===== config.mk =====
export PLATFORM = asap7
export DESIGN_NAME = mem_arbiter
export DESIGN_NICKNAME = d
export VERILOG_FILES = /design/src/rtl/mem_arbiter.sv
export SDC_FILE = /design/constraint.sdc
export NUM_CORES = 1
export LEC_CHECK = 0
export ABC_CLOCK_PERIOD_IN_PS = 130
export BUFFER_PORTS_ARGS = -buffer_cell BUFx2_ASAP7_75t_R
export CELL_PAD_IN_SITES_DETAIL_PLACEMENT = 1
export CELL_PAD_IN_SITES_GLOBAL_PLACEMENT = 2
export CORE_ASPECT_RATIO = 1.75
export CORE_MARGIN = 1
export CORE_UTILIZATION = 25
export CORNER = BC
export CTS_CLUSTER_SIZE = 16
export DETAILED_ROUTE_END_ITERATION = 8
export PLACE_DENSITY_LB_ADDON = 0.2
export SLEW_MARGIN = 20
export SYNTH_ARGS = -nofsm -noshare
export SYNTH_HDL_FRONTEND = slang
export SYNTH_SLANG_ARGS = --single-unit

===== constraint.sdc =====
# times in ps, capacitances in fF
create_clock -name clk -period 130 [get_ports clk]
set_input_delay 13 -clock clk [delete_from_list [all_inputs] [get_ports clk]]
set_output_delay 13 -clock clk [all_outputs]
set_load 1 [all_outputs]

===== src/rtl/mem_arbiter.sv =====
// mem_arbiter: two-requester (core, host loader) arbiter in front of a
// single-port synchronous memory. Each granted transaction walks
// IDLE -> ACCESS -> CAPTURE -> ACK and the arbiter re-arbitrates on every
// return to IDLE.
// Build option: define MEM_ARB_ROUND_ROBIN_EN to alternate grants on
// simultaneous requests; left undefined, the host always wins a tie.
module mem_arbiter #(
  parameter int ADDR_W = 8,
  parameter int DATA_W = 8
) (
  input  logic              clk,
  input  logic              nreset,
  input  logic              core_req,
  input  logic              core_we,
  input  logic [ADDR_W-1:0] core_addr,
  input  logic [DATA_W-1:0] core_wdata,
  input  logic              host_req,
  input  logic              host_we,
  input  logic [ADDR_W-1:0] host_addr,
  input  logic [DATA_W-1:0] host_wdata,
  output logic              core_ack,
  output logic              host_ack,
  output logic [DATA_W-1:0] rdata,
  output logic              mem_en,
  output logic              mem_we,
  output logic [ADDR_W-1:0] mem_addr,
  output logic [DATA_W-1:0] mem_wdata,
  input  logic [DATA_W-1:0] mem_rdata,
  output logic              host_owns
);

  typedef enum logic [1:0] {
    IDLE    = 2'd0,
    ACCESS  = 2'd1,
    CAPTURE = 2'd2,
    ACK     = 2'd3
  } state_t;

  state_t              state_q, state_d;
  logic                owner_host_q;   // 1: host owns the transaction in flight
  logic                we_q;
  logic [ADDR_W-1:0]   addr_q;
  logic [DATA_W-1:0]   wdata_q;
  logic [DATA_W-1:0]   rdata_q;

  logic                grant;          // a request is accepted at this edge
  logic                grant_host;     // the accepted request is the host's
  logic                host_pref;      // host wins if both request together

`ifdef MEM_ARB_ROUND_ROBIN_EN
  logic last_host_q;                   // 1: most recent grant went to the host

  assign host_pref = ~last_host_q;

  // Remember who was granted last so a tie goes to the other requester.
  always_ff @(posedge clk) begin
    if (!nreset) begin
      last_host_q <= 1'b0;
    end else if (grant) begin
      last_host_q <= grant_host;
    end
  end
`else
  assign host_pref = 1'b1;
`endif

  // Next-state and arbitration: requests are only looked at in IDLE.
  always_comb begin
    state_d    = state_q;
    grant      = 1'b0;
    grant_host = 1'b0;
    case (state_q)
      IDLE: begin
        if (core_req || host_req) begin
          grant      = 1'b1;
          grant_host = host_req & (~core_req | host_pref);
          state_d    = ACCESS;
        end
      end
      ACCESS:  state_d = CAPTURE;
      CAPTURE: state_d = ACK;
      ACK:     state_d = IDLE;
      default: state_d = IDLE;
    endcase
  end

  // State register.
  always_ff @(posedge clk) begin
    if (!nreset) begin
      state_q <= IDLE;
    end else begin
      state_q <= state_d;
    end
  end

  // Snapshot the winner's request so later input changes cannot disturb it.
  always_ff @(posedge clk) begin
    if (!nreset) begin
      owner_host_q <= 1'b0;
      we_q         <= 1'b0;
      addr_q       <= '0;
      wdata_q      <= '0;
    end else if (grant) begin
      owner_host_q <= grant_host;
      we_q         <= grant_host ? host_we    : core_we;
      addr_q       <= grant_host ? host_addr  : core_addr;
      wdata_q      <= grant_host ? host_wdata : core_wdata;
    end
  end

  // Read data register: loads only at the end of a read's CAPTURE cycle.
  always_ff @(posedge clk) begin
    if (!nreset) begin
      rdata_q <= '0;
    end else if (state_q == CAPTURE && !we_q) begin
      rdata_q <= mem_rdata;
    end
  end

  // Moore outputs decoded from the state register.
  always_comb begin
    mem_en    = 1'b0;
    mem_we    = 1'b0;
    core_ack  = 1'b0;
    host_ack  = 1'b0;
    host_owns = 1'b0;
    case (state_q)
      ACCESS: begin
        mem_en    = 1'b1;
        mem_we    = we_q;
        host_owns = owner_host_q;
      end
      CAPTURE: begin
        host_owns = owner_host_q;
      end
      ACK: begin
        core_ack  = ~owner_host_q;
        host_ack  = owner_host_q;
        host_owns = owner_host_q;
      end
      default: begin
      end
    endcase
  end

  assign mem_addr  = addr_q;
  assign mem_wdata = wdata_q;
  assign rdata     = rdata_q;

endmodule


==> out/metrics.cfg, run 1 <==
[final_layout]
finalCoreUtilization_pct=43.1
insertedDiodeCount=0
stdcell_area_um2=32.0
layoutNonFillerInstCount=346
final_layout_size_suffix_gt1_share_pct=72.1
nets=309
area_delta_synth_final_pct=69.7

[setup_path]
cp_class=flop to output pin
worstPathMaxFanout=3
crit-reg2reg-capture=mem_wdata[6]
cp_data_arrival_time_ps=158
cp-start-kind=flop
worst-r2r-cell-count=5
rrSetupSlack_ps=-35
startpoint=state_q[1]
critical_path_rt_ps=117
crit_path_end_kind=output pin
worstReg2RegStart=state_q[1]

[timing]
final_tns_setup_ps=-813
tightest_slew_ps=45.4
final.period_utilization_pct=131
post-route-worst-setup-slack_ps=-40.5
fmax_mhz=5860
rsz0062_at_grt=true
setup_viol=33
hold_slack_final_ps=3.70
post-route-min-period_ps=171
finalClockSkew_ps=2.42
final_max_slew_viol_count=0
finalHoldViolCount=0
slew_headroom_pct=85.8

[global_route]
grt_overflow=0
grt_first_pass_wirelength_um=924
grt_pass1_vias=1984
grt_max_degree=18
track_usage_pct=6.23

[floorplanning]
die_extent_in_x_um=8.56
rows=42
core_area_um2=74.1
fp.dieArea_um2=115
dieHeight_um=13.5
pin_count=75
floorplan.initialDensity_pct=25.4

[clocking]
cts_root_buf=BUFx4_ASAP7_75t_R
tritoncts_sinks=28
cts-htree-levels=1
numCtsBuffers=3
path_clk_slew_ps=23
cts_buffer_depth=2
skew_pair_late_insertion_delay_ps=41
tritoncts=built

[power_and_ir_drop]
static-leakage-power_nw=19.3
power.total_uw=833
irDropWorstVdd_uv=5480
cellPowerDensity_nw_per_um2=26100

[logic_synthesis]
synth_largest_area_cell=DFFHQNx1_ASAP7_75t_R
syn_inst=133
ys_ff_latch=28
avgSynthCellArea_um2=0.142
synth.yosys.warnings=1
post_synth_num_cell_types=22
synthesis.nets=179
mappedNetlistArea_um2=18.8
yosysTopAreaCellShare_pct=43.3
ys_seq_area_share_pct=43.3
yosys-top-cells-area=DFFHQNx1_ASAP7_75t_R 43%, OA22x2_ASAP7_75t_R 13%, AO22x2_ASAP7_75t_R 7.7%, INVx1_ASAP7_75t_R 7.0%, OA211x2_ASAP7_75t_R 5.6%

[hold_path]
min_delay_worst_endpoint=state_q[0]
whs_path_depth=3
hp-start=core_req
worst_hold_path_type=primary input to flop

[drt]
totalWireLength_um=566
first_iter_violations=2
drt-pass1-iter-count=2
detail_route.drc_violations=0
dr_total_vias=1785
final_routed_wire_length_divided_by_cell_count_um=1.64
drt_antenna_net_count=0
avgViaCountPerCell=5.16

[run_status]
failing_checks=setup timing
run_status=complete, but fails checks

[run]
max_cap_violations=0

[place]
io_buffers=74
dpl_worst_slack_ps=-12.7
place_area_um2=26.8
routabilityCongestion=0.516
placed_cells=293
detailed_place_hpwl_um=406

==> registers in the layout (all words and copies together), names as in the netlist <==
name	count
mem_addr	8
mem_wdata	8
owner_host_q	1
rdata	8
state_q	2
we_q	1
==> critical path: stages, from the launching register on <==
cell and delay (ps):
DFFHQNx2_ASAP7_75t_R 49, BUFx3_ASAP7_75t_R 18, INVx2_ASAP7_75t_R 6, BUFx3_ASAP7_75t_R 12, AND3x1_ASAP7_75t_R 18, BUFx3_ASAP7_75t_R 13
==> how the worst max path moves through the flow <==
stage / to / slack, ps / depth (start not counted)
floorplan: we_q / -14 / 5
global placement: we_q / -11 / 3
detailed placement: we_q / -13 / 3
CTS: core_ack / -40 / 5
global route: core_ack / -46 / 5
finish: core_ack / -41 / 5
==> logic make-up (layout without fill, tap and decap cells) <==
group	count (synthesis)	count (layout)	synth area share [%]
and+or+nand+nor	21	26	11.8
AOI/OAI and AO/OA	46	46	33.0
buffers and inverters	38	162	11.8
DFF	28	28	43.3
==> per-layer routing <==
metal  global-route usage, %  wire length, um  vias to the layer above
M1                         -                -                      737
M6                         0                0                        0
M3                      14.2              294                       92
M4                      2.16               39                       38
M2                      11.2              199                      918
M5                      2.61               33                        0
M7                         0                0                        -
==> repair_timing <==
item	in CTS	in global routing
cloned	5	0
hold endpoints to repair	17	0
pin swaps	5	5
setup buffers	9	4
endpoints found under the setup margin	30	33
resized for setup	23	7
hold buffers	34	0
==> cell usage after synthesis (all sizes together) <==
| master | number |
|---|---|
| AND2 | 3 |
| AO22 | 17 |
| NOR2 | 2 |
| DFFHQN | 28 |
| INV | 30 |
| AOI21 | 1 |
| OA22 | 17 |
| OR4 | 8 |
| BUF | 8 |
| OR3 | 2 |
| AND3 | 6 |
| OA21 | 2 |
| OA211 | 9 |
==> where the power goes <==
part | switching, mW | internal (mW)
registers | 0.0114 | 0.370
logic | 0.116 | 0.170
clock network | 0.0985 | 0.0659
total | 0.226 | 0.606
==> final cells by class <==
| type | instances | area [um^2] |
|---|---|---|
| Clock buffer | 4 | 0.379 |
| Fill cell | 512 | 42.1 |
| Inverter | 30 | 1.36 |
| Multi-Input combinational cell | 72 | 9.46 |
| Sequential cell | 28 | 8.18 |
| Tap cell | 84 | 2.45 |
| Timing Repair Buffer | 128 | 10.1 |
==> cells in the final DEF (no fill, tap or decap), types with 4 or more instances in the layout <==
master,count
AND3x1_ASAP7_75t_R,4
BUFx2_ASAP7_75t_R,104
AO22x1_ASAP7_75t_R,4
BUFx3_ASAP7_75t_R,17
AND2x4_ASAP7_75t_R,4
INVx1_ASAP7_75t_R,27
OR4x1_ASAP7_75t_R,8
OA211x2_ASAP7_75t_R,9
DFFHQNx1_ASAP7_75t_R,27
AO22x2_ASAP7_75t_R,13
OA22x2_ASAP7_75t_R,17
BUFx6f_ASAP7_75t_R,7
Note: power is estimated with default switching activity, not from simulation.
==> inputs of run 2 (changes only) <==
- ABC_CLOCK_PERIOD_IN_PS: 130 -> 180
- CORE_ASPECT_RATIO: 1.75 -> default
- CORE_UTILIZATION: 25 -> 28
- clock period: 130 -> 180 ps (I/O delays scaled with it)
==> run 2 against run 1 <==
Compared with the run above:
- the flow now finishes without violations
- power is 36% lower
- first-iteration DRC count grew to 12 times the previous value
- count of clock-buffer cells in the layout unchanged
- combinational power fell by 47%
- clock power fell by 35%
- register-to-register slack gained 49 ps
- worst setup slack improved by 52 ps
- sequential share of layout area increased by 5.8 points
- cell area decreased by 19%
- critical path type unchanged
- critical endpoint is now host_ack
==> out/metrics.cfg, run 2 (synthesized netlist as in run 1, its figures left out) <==
[drt]
dr_wl_m4_um=52
drt_antenna_net_count=0
detailroute.wirelength.m3_um=206
avgViaCountPerCell=5.67
detail_route.drc_violations=0
final_routed_wire_length_divided_by_cell_count_um=1.78
detail_route.wirelength.m2_um=185
totalWireLength_um=479
dr_total_vias=1525
first_iter_violations=23
drt-pass1-iter-count=2

[power_and_ir_drop]
cellPowerDensity_nw_per_um2=20600
static-leakage-power_nw=14.8
irDropWorstVdd_uv=3120

[timing]
post-route-min-period_ps=169
setup_viol=0
tightest_slew_ps=86.6
final_tns_setup_ps=0
finalHoldViolCount=0
finalClockSkew_ps=2.38
final.period_utilization_pct=93.8
fmax_mhz=5920
final_max_slew_viol_count=0
slew_headroom_pct=72.9
rsz0062_at_grt=false

[global_route]
grt_overflow=0
grt_max_degree=19
grt_pass1_vias=1659
grt_first_pass_wirelength_um=735
track_usage_pct=5.77

[clocking]
tritoncts=built
cts-htree-levels=1
path_clk_slew_ps=33
numCtsBuffers=3
skew_pair_late_insertion_delay_ps=37
holdBufCountCts=0
cts_buffer_depth=2
tritoncts_sinks=28
cts_root_buf=BUFx2_ASAP7_75t_R

[hold_path]
min_delay_worst_endpoint=state_q[0]
worst_hold_path_type=primary input to flop
whs_path_depth=2
hp-start=nreset

[floorplanning]
pin_count=75
rows=30
fp.dieArea_um2=104
dieHeight_um=10.2
die_extent_in_x_um=10.2
floorplan.initialDensity_pct=28.5
core_area_um2=66.0

[run_status]
run_status=finished clean

[setup_path]
crit_path_end_kind=output pin
crit-reg2reg-capture=mem_wdata[4]
rrSetupSlack_ps=14
worstReg2RegStart=state_q[0]
worst_path_max_delay_cell=DFFHQNx1_ASAP7_75t_R
worst-r2r-cell-count=4
cp_class=flop to output pin
cp_data_arrival_time_ps=151
cp_top_family=flip-flops
timing.critical_path.cells=BUFx6f, OR3x4, INVx1, BUFx2
cp-start-kind=flop
cp.buffers_inverters=3
critical_path_rt_ps=162
cpPeakStageDelay_ps=46
worstPathMaxFanout=3
cp.depth=4

[place]
routabilityCongestion=0.490
place_area_um2=25.2
placed_cells=260
io_buffers=74
detailed_place_hpwl_um=373

[final_layout]
final_layout_size_suffix_gt1_share_pct=62.2
most-common-layout-cells=77 x BUFx2_ASAP7_75t_R, 29 x INVx1_ASAP7_75t_R, 27 x DFFHQNx1_ASAP7_75t_R
layoutNonFillerInstCount=269
area_delta_synth_final_pct=38.2
ff_latch_area_um2=8.18
multiInputGateArea_um2=8.46
insertedDiodeCount=0
nets=256
commonest_non_fill_non_tap_cell_in_the_layout=BUFx2_ASAP7_75t_R
stdcell_area_um2=26.0
filler_cell_count=442

[run]
max_cap_violations=0

## run 2: cell types whose count changed in the layout (fill, tap and decap cells not counted)
cell                change
BUFx4_ASAP7_75t_R       -3
INVx1_ASAP7_75t_R       +2
AND2x2_ASAP7_75t_R      +1
INVx2_ASAP7_75t_R       -2
AND2x4_ASAP7_75t_R      -3
NOR2x2_ASAP7_75t_R      -2
AND3x1_ASAP7_75t_R      +1
AO22x1_ASAP7_75t_R      +3
AO22x2_ASAP7_75t_R      -3
BUFx6f_ASAP7_75t_R      -6
BUFx2_ASAP7_75t_R      -27
AND3x4_ASAP7_75t_R      -2
BUFx3_ASAP7_75t_R      -12
## run 2: where the power goes
group          leakage, nW  switching, mW  internal [mW]
clock network        0.217         0.0697         0.0363
logic                 10.0         0.0672         0.0860
registers             4.59        0.00889          0.268
## run 2: stage by stage
step | total power, mW | utilization (%) | hold slack, ps | worst slack [ps]
after floorplan | 0.385 | - | 31.9 | 32.1
after global placement | 0.432 | 38.1 | 43.6 | 19.7
after detailed placement | 0.433 | 38.1 | 43.9 | 15.5
after CTS | 0.537 | 38.8 | 1.72 | 1.19
after global routing | 0.556 | 39.4 | 1.31 | 4.88
final | 0.536 | 39.4 | 3.50 | 11.2
## run 2: how the worst max path moves through the flow
| stage | start | end |
|---|---|---|
| 2_1_floorplan | state_q[1] | we_q |
| 3_3_place_gp | state_q[0] | mem_wdata[1] |
| 3_5_place_dp | state_q[0] | mem_wdata[4] |
| 4_1_cts | state_q[1] | host_ack |
| 5_1_grt | state_q[1] | mem_en |
| 6_report | state_q[1] | host_ack |
## run 2: timing repair
item / in CTS / in global routing
hold endpoints to repair: 0 / 0
gates cloned: 0 / 0
setup endpoints to repair: 4 / 4
gates resized for setup: 2 / 2
pin swaps: 0 / 0
setup buffers: 1 / 4
## run 2: per-layer routing
layer | up-vias | GRT usage (%) | part of all wire, %
M3 | 94 | 11.0 | 43
M7 | - | 0 | 0
M4 | 42 | 2.92 | 11
M6 | 0 | 0 | 0
M5 | 0 | 2.84 | 7.5
M2 | 764 | 11.6 | 39
M1 | 625 | - | -
## run 2: worst register-to-register path, delay by kind of cell, from the launching register on
family                 cells  stage delay [ps]
DFF                        1               55
buffers and inverters      1               21
and+or+nand+nor            1               24
AOI/OAI and AO/OA          2               59
## run 2: final cells by class
cell class | instances | area share, %
Clock buffer | 4 | 1.29
Inverter | 30 | 5.10
Multi-Input combinational cell | 67 | 32.5
Sequential cell | 28 | 31.4
Tap cell | 60 | 6.72
Timing Repair Buffer | 80 | 23.0
